<file path="config.mk">
export PLATFORM = ihp-sg13g2
export DESIGN_NAME = svc_axil_uart_initiator
export DESIGN_NICKNAME = d
export VERILOG_FILES = /design/src/rtl/svc_uart_bridge_pkg.sv /design/src/rtl/svc_axil_uart_initiator.sv
export SDC_FILE = /design/constraint.sdc
export NUM_CORES = 1
export LEC_CHECK = 0
export BUFFER_PORTS_ARGS = -buffer_cell sg13g2_buf_2
export CAP_MARGIN = 40
export CORE_UTILIZATION = 50
export DETAILED_ROUTE_END_ITERATION = 6
export PLACE_DENSITY_LB_ADDON = 0.15
export SETUP_SLACK_MARGIN = 0.5
export SLEW_MARGIN = 20
export SYNTH_ARGS = -nofsm -noshare
export SYNTH_HDL_FRONTEND = slang
export SYNTH_SLANG_ARGS = --single-unit
</file>
<file path="constraint.sdc">
create_clock -name clk -period 1.96 [get_ports clk]
set_input_delay 0.392 -clock clk [delete_from_list [all_inputs] [get_ports clk]]
set_output_delay 0.392 -clock clk [all_outputs]
set_load 0.01 [all_outputs]
</file>
<file path="src/rtl/svc_uart_bridge_pkg.sv">
// Wire-protocol constants shared by the AXI-Lite-to-UART initiator and the
// UART-to-AXI-Lite bridge at the remote end, plus the initiator state type.
package svc_uart_bridge_pkg;

    localparam logic [15:0] CMD_MAGIC    = 16'hF0B0;
    localparam logic [7:0]  OP_READ      = 8'h00;
    localparam logic [7:0]  OP_WRITE     = 8'h01;
    localparam logic [7:0]  RESP_MAGIC   = 8'hAB;
    localparam logic [1:0]  RESP_OKAY    = 2'b00;
    localparam logic [1:0]  RESP_SLVERR  = 2'b10;

    // Index of the final command byte: magic(2) + op(1) + addr(4) [+ data(4)]
    localparam logic [3:0]  CMD_LAST_RD  = 4'd6;
    localparam logic [3:0]  CMD_LAST_WR  = 4'd10;

    typedef enum logic [2:0] {
        IDLE     = 3'd0,
        TX_CMD   = 3'd1,
        RX_MAGIC = 3'd2,
        RX_RESP  = 3'd3,
        RX_DATA  = 3'd4,
        AXI_RESP = 3'd5
    } init_state_e;

endpackage

</file>
<file path="src/rtl/svc_axil_uart_initiator.sv">
// AXI-Lite subordinate that tunnels each transaction, one at a time, over a
// byte stream to a remote UART/AXI-Lite bridge and returns its response.
module svc_axil_uart_initiator
    import svc_uart_bridge_pkg::*;
#(
    parameter int AXIL_ADDR_WIDTH = 32,
    parameter int AXIL_DATA_WIDTH = 32,
    parameter int AXIL_STRB_WIDTH = AXIL_DATA_WIDTH / 8,
    parameter int TIMEOUT_CYCLES  = 0
) (
    input  logic                       clk,
    input  logic                       rst_n,
    input  logic [AXIL_ADDR_WIDTH-1:0] s_axil_awaddr,
    input  logic                       s_axil_awvalid,
    output logic                       s_axil_awready,
    input  logic [AXIL_DATA_WIDTH-1:0] s_axil_wdata,
    input  logic [AXIL_STRB_WIDTH-1:0] s_axil_wstrb,
    input  logic                       s_axil_wvalid,
    output logic                       s_axil_wready,
    output logic [1:0]                 s_axil_bresp,
    output logic                       s_axil_bvalid,
    input  logic                       s_axil_bready,
    input  logic [AXIL_ADDR_WIDTH-1:0] s_axil_araddr,
    input  logic                       s_axil_arvalid,
    output logic                       s_axil_arready,
    output logic [AXIL_DATA_WIDTH-1:0] s_axil_rdata,
    output logic [1:0]                 s_axil_rresp,
    output logic                       s_axil_rvalid,
    input  logic                       s_axil_rready,
    output logic                       utx_valid,
    output logic [7:0]                 utx_data,
    input  logic                       utx_ready,
    input  logic                       urx_valid,
    input  logic [7:0]                 urx_data,
    output logic                       urx_ready
);

    localparam logic [31:0] TO_LAST = (TIMEOUT_CYCLES > 0) ? 32'(TIMEOUT_CYCLES - 1) : 32'd0;

    init_state_e r_state, w_state_nxt;
    logic        r_is_write;
    logic [79:0] r_shift;
    logic [3:0]  r_cnt, r_last;
    logic        r_utx_valid;
    logic [7:0]  r_utx_data;
    logic [1:0]  r_byte_idx;
    logic        r_bvalid, r_rvalid;
    logic [1:0]  r_bresp, r_rresp;
    logic [31:0] r_rdata;
    logic [31:0] r_timer;

    logic w_wr_req, w_strb_ok, w_idle, w_rx_state, w_urx_ready;
    logic w_utx_hs, w_urx_hs, w_b_hs, w_r_hs, w_timeout;
    logic [31:0] w_awaddr, w_araddr, w_wdata;

    assign w_awaddr    = 32'(s_axil_awaddr);
    assign w_araddr    = 32'(s_axil_araddr);
    assign w_wdata     = 32'(s_axil_wdata);
    assign w_wr_req    = s_axil_awvalid && s_axil_wvalid;
    assign w_strb_ok   = &s_axil_wstrb;
    assign w_idle      = rst_n && (r_state == IDLE);
    assign w_rx_state  = r_state inside {RX_MAGIC, RX_RESP, RX_DATA};
    assign w_urx_ready = !rst_n || (r_state inside {IDLE, RX_MAGIC, RX_RESP, RX_DATA});
    assign w_utx_hs    = r_utx_valid && utx_ready;
    assign w_urx_hs    = urx_valid && w_urx_ready;
    assign w_b_hs      = r_bvalid && s_axil_bready;
    assign w_r_hs      = r_rvalid && s_axil_rready;
    assign w_timeout   = (TIMEOUT_CYCLES > 0) && w_rx_state && (r_timer == TO_LAST);

    assign s_axil_awready = w_idle && w_wr_req;
    assign s_axil_wready  = w_idle && w_wr_req;
    assign s_axil_arready = w_idle && s_axil_arvalid && !w_wr_req;
    assign s_axil_bvalid  = r_bvalid;
    assign s_axil_bresp   = r_bresp;
    assign s_axil_rvalid  = r_rvalid;
    assign s_axil_rresp   = r_rresp;
    assign s_axil_rdata   = AXIL_DATA_WIDTH'(r_rdata);
    assign utx_valid      = r_utx_valid;
    assign utx_data       = r_utx_data;
    assign urx_ready      = w_urx_ready;

    // State register
    always_ff @(posedge clk) begin
        if (!rst_n) r_state <= IDLE;
        else        r_state <= w_state_nxt;
    end

    // Next-state logic; a received byte takes priority over a same-cycle timeout
    always_comb begin
        w_state_nxt = r_state;
        case (r_state)
            IDLE: begin
                if (w_wr_req)            w_state_nxt = w_strb_ok ? TX_CMD : AXI_RESP;
                else if (s_axil_arvalid) w_state_nxt = TX_CMD;
                else                     w_state_nxt = IDLE;
            end
            TX_CMD: begin
                if (w_utx_hs && (r_cnt == r_last)) w_state_nxt = RX_MAGIC;
                else                               w_state_nxt = TX_CMD;
            end
            RX_MAGIC: begin
                if (w_urx_hs)       w_state_nxt = (urx_data == RESP_MAGIC) ? RX_RESP : RX_MAGIC;
                else if (w_timeout) w_state_nxt = AXI_RESP;
                else                w_state_nxt = RX_MAGIC;
            end
            RX_RESP: begin
                if (w_urx_hs)       w_state_nxt = r_is_write ? AXI_RESP : RX_DATA;
                else if (w_timeout) w_state_nxt = AXI_RESP;
                else                w_state_nxt = RX_RESP;
            end
            RX_DATA: begin
                if (w_urx_hs)       w_state_nxt = (r_byte_idx == 2'd3) ? AXI_RESP : RX_DATA;
                else if (w_timeout) w_state_nxt = AXI_RESP;
                else                w_state_nxt = RX_DATA;
            end
            AXI_RESP: begin
                if (w_b_hs || w_r_hs) w_state_nxt = IDLE;
                else                  w_state_nxt = AXI_RESP;
            end
            default: w_state_nxt = IDLE;
        endcase
    end

    // Command shifter, response capture, AXI response registers and timeout counter
    always_ff @(posedge clk) begin
        if (!rst_n) begin
            r_is_write  <= 1'b0;
            r_shift     <= 80'h0;
            r_cnt       <= 4'd0;
            r_last      <= 4'd0;
            r_utx_valid <= 1'b0;
            r_utx_data  <= 8'h00;
            r_byte_idx  <= 2'd0;
            r_bvalid    <= 1'b0;
            r_rvalid    <= 1'b0;
            r_bresp     <= 2'b00;
            r_rresp     <= 2'b00;
            r_rdata     <= 32'h0;
            r_timer     <= 32'h0;
        end else begin
            if (((r_state == TX_CMD) && (w_state_nxt == RX_MAGIC)) || w_urx_hs) begin
                r_timer <= 32'h0;
            end else if (w_rx_state) begin
                r_timer <= r_timer + 32'd1;
            end else begin
                r_timer <= r_timer;
            end

            if (w_rx_state && !w_urx_hs && w_timeout) begin
                if (r_is_write) begin
                    r_bvalid <= 1'b1;
                    r_bresp  <= RESP_SLVERR;
                end else begin
                    r_rvalid <= 1'b1;
                    r_rresp  <= RESP_SLVERR;
                    r_rdata  <= 32'h0;
                end
            end

            case (r_state)
                IDLE: begin
                    if (w_wr_req) begin
                        r_is_write <= 1'b1;
                        if (w_strb_ok) begin
                            r_utx_valid <= 1'b1;
                            r_utx_data  <= CMD_MAGIC[7:0];
                            r_shift     <= {w_wdata, w_awaddr, OP_WRITE, CMD_MAGIC[15:8]};
                            r_cnt       <= 4'd0;
                            r_last      <= CMD_LAST_WR;
                        end else begin
                            r_bvalid <= 1'b1;
                            r_bresp  <= RESP_SLVERR;
                        end
                    end else if (s_axil_arvalid) begin
                        r_is_write  <= 1'b0;
                        r_utx_valid <= 1'b1;
                        r_utx_data  <= CMD_MAGIC[7:0];
                        r_shift     <= {32'h0, w_araddr, OP_READ, CMD_MAGIC[15:8]};
                        r_cnt       <= 4'd0;
                        r_last      <= CMD_LAST_RD;
                    end
                end
                TX_CMD: begin
                    if (w_utx_hs) begin
                        if (r_cnt == r_last) begin
                            r_utx_valid <= 1'b0;
                        end else begin
                            r_utx_data <= r_shift[7:0];
                            r_shift    <= {8'h00, r_shift[79:8]};
                            r_cnt      <= r_cnt + 4'd1;
                        end
                    end
                end
                RX_RESP: begin
                    if (w_urx_hs) begin
                        r_byte_idx <= 2'd0;
                        if (r_is_write) begin
                            r_bvalid <= 1'b1;
                            r_bresp  <= urx_data[1:0];
                        end else begin
                            r_rresp <= urx_data[1:0];
                        end
                    end
                end
                RX_DATA: begin
                    if (w_urx_hs) begin
                        r_rdata[{r_byte_idx, 3'b000} +: 8] <= urx_data;
                        r_byte_idx <= r_byte_idx + 2'd1;
                        if (r_byte_idx == 2'd3) r_rvalid <= 1'b1;
                    end
                end
                AXI_RESP: begin
                    if (w_b_hs) r_bvalid <= 1'b0;
                    if (w_r_hs) r_rvalid <= 1'b0;
                end
                default: begin
                    r_utx_valid <= r_utx_valid;
                end
            endcase
        end
    end

endmodule
</file>
After elaboration in Yosys (flattened, before gate mapping)

Index checks and enable logic that the tools add are counted.

$add $sub $neg: 3
Equal/unequal tests: 22
Shift operators: 2
Multiplexer cells: 66
Bitwise logic cells: 1
Reductions and logical operators: 32

Operators with widths:

| cell                     | count |
|---|---|
| $mux W80                 | 5 |
| $pmux W80 S2             | 1 |
| $mux W32                 | 3 |
| $mux W8                  | 5 |
| $bwmux W32               | 1 |
| $mux W4                  | 8 |
| $shift A8 B7 Y32 const A | 1 |
| $shiftx A8 B7 Y32        | 1 |
| $mux W1                  | 21 |
| $mux W2                  | 10 |
| $ne A2 B2 Y1 const B     | 9 |
| $pmux W3 S6              | 1 |
| $pmux W8 S2              | 1 |
| $reduce_and A5 Y1        | 3 |
| $mux W3                  | 4 |
| $logic_and A1 B1 Y1      | 10 |
| $reduce_bool A2 Y1       | 5 |
| $reduce_and A3 Y1        | 3 |
| $eq A8 B8 Y1 const B     | 1 |
| $pmux W2 S2              | 2 |
| $pmux W4 S2              | 1 |
| $reduce_and A4 Y1        | 2 |
| $neg A5 Y7               | 1 |
| $eq A3 B2 Y1 const B     | 2 |
| 18 further kinds         | 25 |

Register bits after elaboration: 141
Input port bits: 117
Output and inout port bits: 51
Logic and storage cells: 139

Depth between registers and ports, before layout

Gate-level depths: netlist (run 1).

Depth after elaboration: 6
Mapped depth: 10
Mapped depth without buffers: 5

Least setup slack after synthesis (run 1)

Ideal clock, no wire load.

Path kind: input to output
Start point: in s_axil_wvalid
End point: out s_axil_wready
Data arrival time: 1.074 ns
Data required time: 1.568 ns
Path slack: 0.494 ns
Cell stages on the path: 6
Path buffers: 3
Path through: and2_1 -> buf_2 -> buf_1 -> and2_1 -> and2_1 -> buf_1

Longest elaborated chain between the ends: 2

Ends and longest elaborated chain:

| what                | RTL line                      | text |
|---|---|---|
| start, declared     | svc_axil_uart_initiator.sv:18 | `input logic s_axil_wvalid,` |
| $logic_and A1 B1 Y1 | svc_axil_uart_initiator.sv:59 | `assign w_wr_req = s_axil_awvalid && s_axil_wvalid;` |
| $logic_and A1 B1 Y1 | --                            |  |
| end, declared       | svc_axil_uart_initiator.sv:19 | `output logic s_axil_wready,` |

No other way between the ends.

Final worst setup path (run 1)

Start point: reg r_state[0]
End point: reg r_shift[32]

Longest elaborated chain between the ends: 3
Elaborated cells on any way between the ends: 9
Those cells by class: 5 x eq/ne; 1 x mux; 3 x reduce/logical

Ends and longest elaborated chain:

| what                                                        | RTL line                       | text |
|---|---|---|
| start, declared                                             | svc_axil_uart_initiator.sv:40  | `init_state_e r_state, w_state_nxt;` |
| start signal, assigned                                      | svc_axil_uart_initiator.sv:85  | `else r_state <= w_state_nxt;` |
| $eq A3 B1 Y1 / $logic_not A3 Y1 (equally long branches)     | svc_axil_uart_initiator.sv:160 | `case (r_state)` |
| $ne A2 B2 Y1 (no source line), or another cell as far along | --                             |  |
| $reduce_and A5 Y1 (no source line)                          | --                             |  |
| end signal, assigned                                        | svc_axil_uart_initiator.sv:167 | `r_shift <= {w_wdata, w_awaddr, OP_WRITE, CMD_MAGIC[15:8]};` |
| end signal, assigned                                        | svc_axil_uart_initiator.sv:178 | `r_shift <= {32'h0, w_araddr, OP_READ, CMD_MAGIC[15:8]};` |
| end signal, assigned                                        | svc_axil_uart_initiator.sv:189 | `r_shift <= {8'h00, r_shift[79:8]};` |
| end, declared                                               | svc_axil_uart_initiator.sv:42  | `logic [79:0] r_shift;` |

Several ways; a longest one is shown, not always the timed one.
A chain may end at the register's enable or synchronous reset.

==> metrics.md, run 1 <==
| Metric | Value |
|---|---|
| Status | complete, but fails checks |
| Failing checks | max-fanout violations |
| Clock Latency Late Sink | 0.36 ns |
| Comb pwr share | 0.170 |
| Initial DRC Count | 307 |
| Pre-CTS setup slack | 0.0388 ns |
| CP Cell Sequence | nor3_2, buf_1, o21ai_1, a221oi_1, buf_8, buf_16, buf_16, buf_16, buf_16, buf_1, nand2_2, a21oi_2 |
| Clock share of power | 0.368 |
| Antenna Nets Post-Route | 0 |
| Die Width | 199 um |
| Largest net degree at the start of global routing | 17 |
| Max-fanout violation count | 1 |
| Row count | 43 |
| Total wire length | 29300 um |
| CP Max Fanout | 5 |
| Seq pwr share | 0.461 |
| Worst flop-to-flop path startpoint | r_state[0] |
| Seq/Total Area, Yosys | 0.507 |
| # H-tree levels | 5 |
| Slew @ Worst Pin | 0.594 ns |
| Most common cell on crit path | buf_16 |
| Switching fraction of total power | 0.192 |
| Type of element capturing the critical path | flop |
| Synth Cell Area | 13500 um2 |
| Commonest non-fill, non-tap cells in the layout | buf_2 (183), tiehi (140), dfrbpq_1 (137) |
| Crit Reg-Reg Endpoint | r_shift[32] |
| Post-route minimum period | 1.49 ns |
| Net Switching | 1.80 mW |
| Vias in the first global route | 6825 |
| Gpl congestion | 0.569 |
| TAP cells | 0 |
| Hpwl dp | 22300 um |
| Critical path class | flop to flop |
| Hold Crit Endpoint | r_shift[77] |
| Main synth FF type | dfrbpq_1 |
| Critical Path RT | 2.20 ns |
| Initial antenna violation count | 0 |
| Register bit total from synthesis | 140 |
| Worst hold path depth | 3 |
| Max frequency | 670 MHz |
| Worst path top cell family by delay | buffers and inverters |
| Commonest non-fill, non-tap cell in the layout | buf_2 |
| Worst-path clk slew | 0.03 ns |
| Yosys cell types | 32 |
| WL/cell | 23.7 um |
| N_diodes | 0 |
| Fillcell total | 1268 |
| GRT Residual Overflow | 0 |
| Vias per std cell | 5.30 |
| CP Buf/Inv Count | 7 |
| Cells on worst reg2reg path | 12 |
| CTS tree | built |
| DRC errors left | 0 |
| HP Start | s_axil_wdata[29] |
| Worst clock skew | 0.00740 ns |
| Die Y | 199 um |
| DR vias | 6551 |
| Period utilisation layout | 0.761 |
| DIE AREA | 39800 um2 |
| Synth warn | 1 |
| Max-slew headroom | 0.763 |
| Slew Viols, Final | 0 |
| WP data arrival | 1.73 ns |
| Number of buffers created by CTS | 49 |
| Area grow syn2layout | 38.3% |
| Dpl cell area | 16100 um2 |
| Max cap viols | 0 |
| Tot Pwr | 9.38 mW |
| Min-delay worst type | input pin to flop |
| GRT Overall Usage | 0.0957 |
| Worst vdd ir | 0.00534 V |
| First-pass GRT wire length | 44100 um |
| Slowest stage cell, crit path | a221oi_1 |
| FF-to-FF setup slack | 0.47 ns |
| RSZ-0062 raised after global routing | yes |
| CTS Root Cell | buf_8 |
| I/O Pins | 168 |
| Final hold vios | 0 |
| Setup TNS | 0 ns |
| Drt first pass iters | 4 |
| Final #Nets | 1342 |
| Starting density of the core | 0.507 |
| Clk buf depth | 3 |
| Final instance area | 18700 um2 |
| Cells after Synth | 806 |
| Num Clock Sinks | 140 |
| Final setup viols | 0 |
| Cell Int Power | 7.58 mW |
| Ratio of cells with drive above 1 in the final layout | 0.240 |
| CTS Hold Bufs | 0 |
| Cell Pwr Density | 501 nW/um2 |
| Buffers on Ports | 167 |
| Leakage Power | 638 nW |
| Setup crit start kind | flop |
| Max stage delay on crit path | 0.21 ns |
| Util after Layout | 0.701 |
| Syn Area/Cell | 16.8 um2 |
| Worst setup margin | 0.468 ns |
| Core Box Area | 26700 um2 |
registers in the layout (all words and copies together), names as in the netlist, 2 cells and up:
register / cells
r_shift: 80
s_axil_rdata: 32
utx_data: 8
r_cnt: 4
r_last: 3
r_state: 3
r_byte_idx: 2
s_axil_bresp: 2
s_axil_rresp: 2
worst min-delay path: stages:
cell,delay (ns)
buf_2,0.06
nand3_1,0.03
o21ai_1,0.04
final cells by class:
cell class | count | area, um2 | share of cell area
sequential | 140 | 6860 | 0.367
multi-input combinational | 582 | 5940 | 0.318
timing repair buffer | 296 | 3230 | 0.172
clock buffer | 49 | 1500 | 0.0804
tie | 140 | 1020 | 0.0543
inverter | 16 | 87.1 | 0.00466
clock inverter | 12 | 65.3 | 0.00349
synthesized netlist by cell type, types with 4 or more instances:
cell	number	area (um2)
dfrbpq_1	140	6860
nand3b_1	8	102
nand2_1	118	856
buf_4	10	145
buf_1	39	283
a221oi_1	5	72.6
o21ai_1	49	445
a21oi_1	76	689
and3_1	28	356
buf_8	5	118
nand3_1	46	417
nor3_1	29	263
and2_1	8	72.6
nand4_1	4	43.5
nand2b_1	68	617
nor2_1	52	377
or2_1	6	54.4
inv_1	16	87.1
mux2_1	67	1220
buf_2	11	99.8
cell families (layout without fill, tap and decap cells):
| group | after synthesis | in the layout | share of synthesized area |
|---|---|---|---|
| buffers and inverters | 83 | 373 | 0.0609 |
| muxes | 67 | 67 | 0.0899 |
| other | 1 | 140 | 0.000537 |
| DFF | 140 | 140 | 0.507 |
| xor gates and xnor gates | 4 | 4 | 0.00429 |
| and+or+nand+nor | 378 | 378 | 0.246 |
| AOI/OAI and AO/OA | 133 | 133 | 0.0918 |
how the worst max path moves through the flow:
stage,start,endpoint,depth (start not counted)
floorplan,s_axil_wvalid,s_axil_wready,6
global placement,s_axil_wvalid,r_shift[57],9
detailed placement,s_axil_wstrb[3],r_shift[41],11
CTS,r_state[1],s_axil_arready,4
global route,r_state[0],r_shift[32],12
finish,r_state[0],r_shift[32],12
power by group through the flow:
| stage | Clock (mW) | Sequential [mW] | Combinational (mW) |
|---|---|---|---|
| finish | 3.46 | 4.33 | 1.60 |
| global route | 3.65 | 4.35 | 1.73 |
| CTS | 3.50 | 4.33 | 1.16 |
| detailed placement | 0 | 4.36 | 1.11 |
| global placement | 0 | 4.35 | 1.09 |
| floorplan | 0 | 4.32 | 0.884 |
through the flow:
step / hold WS, ns / cells
after global routing: 0.152 / 1235
after detailed placement: 0.288 / 1141
final: 0.189 / 1235
after CTS: 0.156 / 1215
after global placement: 0.283 / 1138
after floorplan: 0.272 / 945
layer usage:
layer | wire [um] | global-route usage | vias to the layer above | part of all wire
Metal2 | 16300 | 0.232 | 2891 | 0.55
Metal3 | 12500 | 0.158 | 95 | 0.43
Metal4 | 517 | 0 | 3 | 0.018
Metal1 | - | - | 3562 | -
Metal5 | 12 | 0 | - | 0.00041
what timing repair did:
item | in CTS | in global routing
endpoints found under the setup margin | 54 | 99
pin swaps | 6 | 16
setup buffers | 13 | 20
gates resized for setup | 18 | 97
cloned | 0 | 0
No activity file was read; power rests on OpenSTA's default activity.
==> run 2, diff against run 1 <==
==> constraint.sdc (replaced) <==
create_clock -name clk -period 1.2 [get_ports clk]
set_input_delay 0.24 -clock clk [delete_from_list [all_inputs] [get_ports clk]]
set_output_delay 0.24 -clock clk [all_outputs]
set_load 0.01 [all_outputs]
==> metrics.md, run 2 (synthesized netlist as in run 1, its figures left out) <==
| Metric | Value |
|---|---|
| Status | complete, but fails checks (unchanged) |
| Failing checks | max-fanout violations, negative setup slack (was max-fanout violations) |
| Setup crit start kind | flop (unchanged) |
| Slew Viols, Final | 0 (unchanged) |
| Die Y | 199 um (unchanged) |
| CP Buf/Inv Count | 5 (was 7) |
| Worst-path clk slew | 0.03 ns (about the same) |
| Max-slew headroom | 0.904 (was 0.763) |
| CTS Hold Bufs | 0 (unchanged) |
| Number of buffers created by CTS | 49 (unchanged) |
| Period utilisation layout | 1.19 (was 0.761) |
| DR vias | 6972 (was 6551) |
| Initial DRC Count | 295 (was 307) |
| CTS tree | built (unchanged) |
| Type of element capturing the critical path | flop (unchanged) |
| Clock Latency Late Sink | 0.38 ns (was 0.36 ns) |
| Critical Path RT | 1.43 ns (was 2.20 ns) |
| Metal2 WL | 17600 um (was 16300 um) |
| N_diodes | 0 (unchanged) |
| Buffers on Ports | 167 (unchanged) |
| GRT Residual Overflow | 0 (unchanged) |
| Metal4 wire length | 1040 um (was 517 um) |
| Metal3 Resource Use GR | 0.163 (was 0.158) |
| Core Box Area | 26700 um2 (unchanged) |
| Final #Nets | 1426 (was 1342) |
| Hpwl dp | 22800 um (was 22300 um) |
| Slew @ Worst Pin | 0.241 ns (was 0.594 ns) |
| Antenna Nets Post-Route | 0 (unchanged) |
| Cell Pwr Density | 775 nW/um2 (was 501 nW/um2) |
| Area grow syn2layout | 54.9% (was 38.3%) |
| WP data arrival | 1.65 ns (was 1.73 ns) |
| Worst clock skew | 0.0185 ns (was 0.00740 ns) |
| Vias per std cell | 5.29 (was 5.30) |
| Slowest stage cell, crit path | dfrbpq_2 (was a221oi_1) |
| First-pass GRT wire length | 45300 um (was 44100 um) |
| Max cap viols | 0 (unchanged) |
| Hold Slack | 0.0352 ns (was 0.189 ns) |
| WL/cell | 24.6 um (was 23.7 um) |
| CP Max Fanout | 8 (was 5) |
| Gr busiest metal | Metal2 (unchanged) |
| DRC errors left | 0 (unchanged) |
| Ratio of cells with drive above 1 in the final layout | 0.337 (was 0.240) |
| CTS Root Cell | buf_8 (unchanged) |
| Final non-filler cell total | 1319 (was 1235) |
| Placed Instances | 1186 (was 1141) |
| Area of the multi-input gates | 6320 um2 (was 5940 um2) |
| CP Cell Sequence | nor3_2, buf_1, buf_2, and3_1, a221oi_1, buf_8, buf_16, buf_16, nand3b_1, o21ai_1 (was nor3_2, buf_1, o21ai_1, a221oi_1, buf_8, buf_16, buf_16, buf_16, buf_16, buf_1, nand2_2, a21oi_2) |
| Critical path class | flop to flop (unchanged) |
| Commonest non-fill, non-tap cells in the layout | buf_2 (178), tiehi (140), dfrbpq_1 (113) (was buf_2 (183), tiehi (140), dfrbpq_1 (137)) |
| Clk buf depth | 3 (unchanged) |
| Max FFs per register | 80 (unchanged) |
| Max stage delay on crit path | 0.19 ns (was 0.21 ns) |
| Fillcell total | 1065 (was 1268) |
| Initial antenna violation count | 0 (unchanged) |
| Max-fanout violation count | 1 (unchanged) |
| Reg area | 6910 um2 (was 6860 um2) |
| # H-tree levels | 5 (unchanged) |
| Worst vdd ir | 0.0106 V (was 0.00534 V) |
| GRT Overall Usage | 0.0981 (was 0.0957) |
| Final setup viols | 114 (was 0) |
| Row count | 43 (unchanged) |
| Grt Metal4 use | 0.00345 (was 0) |
| Drt first pass iters | 4 (unchanged) |
| Most flops, register | r_shift (unchanged) |
| RSZ-0062 raised after global routing | yes (unchanged) |
| Starting density of the core | 0.507 (unchanged) |
| Num Clock Sinks | 140 (unchanged) |
| Total wire length | 32500 um (was 29300 um) |
| Commonest non-fill, non-tap cell in the layout | buf_2 (unchanged) |
| Dpl cell area | 16800 um2 (was 16100 um2) |
| Most common cell on crit path | buf_16 (unchanged) |
| I/O Pins | 168 (unchanged) |
| Die Width | 199 um (unchanged) |
| Vias in the first global route | 7034 (was 6825) |
| Gpl congestion | 0.555 (was 0.569) |
| Final hold vios | 0 (unchanged) |
| TAP cells | 0 (unchanged) |
| Largest net degree at the start of global routing | 17 (unchanged) |
| Metal3 WL post-DR | 13900 um (was 12500 um) |
| Min-delay worst type | input pin to flop (unchanged) |
| Post-route minimum period | 1.42 ns (was 1.49 ns) |
| Worst setup margin | -0.223 ns (was 0.468 ns) |
| Metal2 Use GR | 0.233 (was 0.232) |
| Pre-CTS setup slack | -0.184 ns (was 0.0388 ns) |
| DIE AREA | 39800 um2 (unchanged) |
| Worst path top cell family by delay | buffers and inverters (unchanged) |
| Final instance area | 21000 um2 (was 18700 um2) |
| Max frequency | 703 MHz (was 670 MHz) |
| Leakage Power | 562 nW (was 638 nW) |
-- run 2: cell count changes in the layout (fill, tap and decap cells not counted), moves of 19 or more --
cell / change
buf_1: +33
a21oi_1: -19
a21oi_2: +19
dfrbpq_2: +24
nor3_2: +19
buf_8: +32
nor3_1: -19
dfrbpq_1: -24
-- run 2: routing by layer --
metal / share of wire / up-vias
Metal1: - / 3731
Metal4: 0.032 / 2
Metal5: 0.00012 / -
Metal2: 0.54 / 3101
Metal3: 0.43 / 138
-- run 2: tightest hold or removal path, delay by kind of cell --
family,cells,cell delay [ns]
and+or+nand+nor,1,0.04
buffers and inverters,1,0.06
AOI/OAI and AO/OA,1,0.04
-- run 2: layout make-up --
type                            instances  share of cell area
Tie cell                              140              0.0485
Clock inverter                         12             0.00312
Sequential cell                       140               0.330
Timing Repair Buffer                  380               0.241
Multi-Input combinational cell        582               0.302
Inverter                               16             0.00416
Clock buffer                           49              0.0718
-- run 2: path summary, 6_finish.rpt --
path	start	endpoint	slack [ns]	cells past startpoint
max	r_state[1]	r_shift[14]	-0.22	10
min	s_axil_wdata[29]	r_shift[77]	0.04	3
max reg2reg	r_state[1]	r_shift[14]	-0.22	10
min reg2reg	r_shift[6]	utx_data[6]	0.29	2
-- run 2: timing repair --
item / in CTS / in global routing
setup buffers: 7 / 65
endpoints found under the setup margin: 191 / 191
gates resized for setup: 36 / 212
pin swaps: 10 / 74
endpoints found under the hold margin: 0 / 0
-- run 2: power breakdown --
part           total [mW]  switching, mW  internal, mW
logic                3.43           1.33          2.10
registers            7.09          0.169          6.92
clock network        5.73           1.75          3.98
-- run 2: stage by stage --
step                      utilization  power [mW]  TNS (ns)
after floorplan                     -        8.58     -1.12
after global placement          0.630        9.16     -9.54
after detailed placement        0.631        9.19    -12.46
after CTS                       0.697        15.0     -5.08
after global routing            0.785        16.8    -22.22
final                           0.785        16.2    -10.23
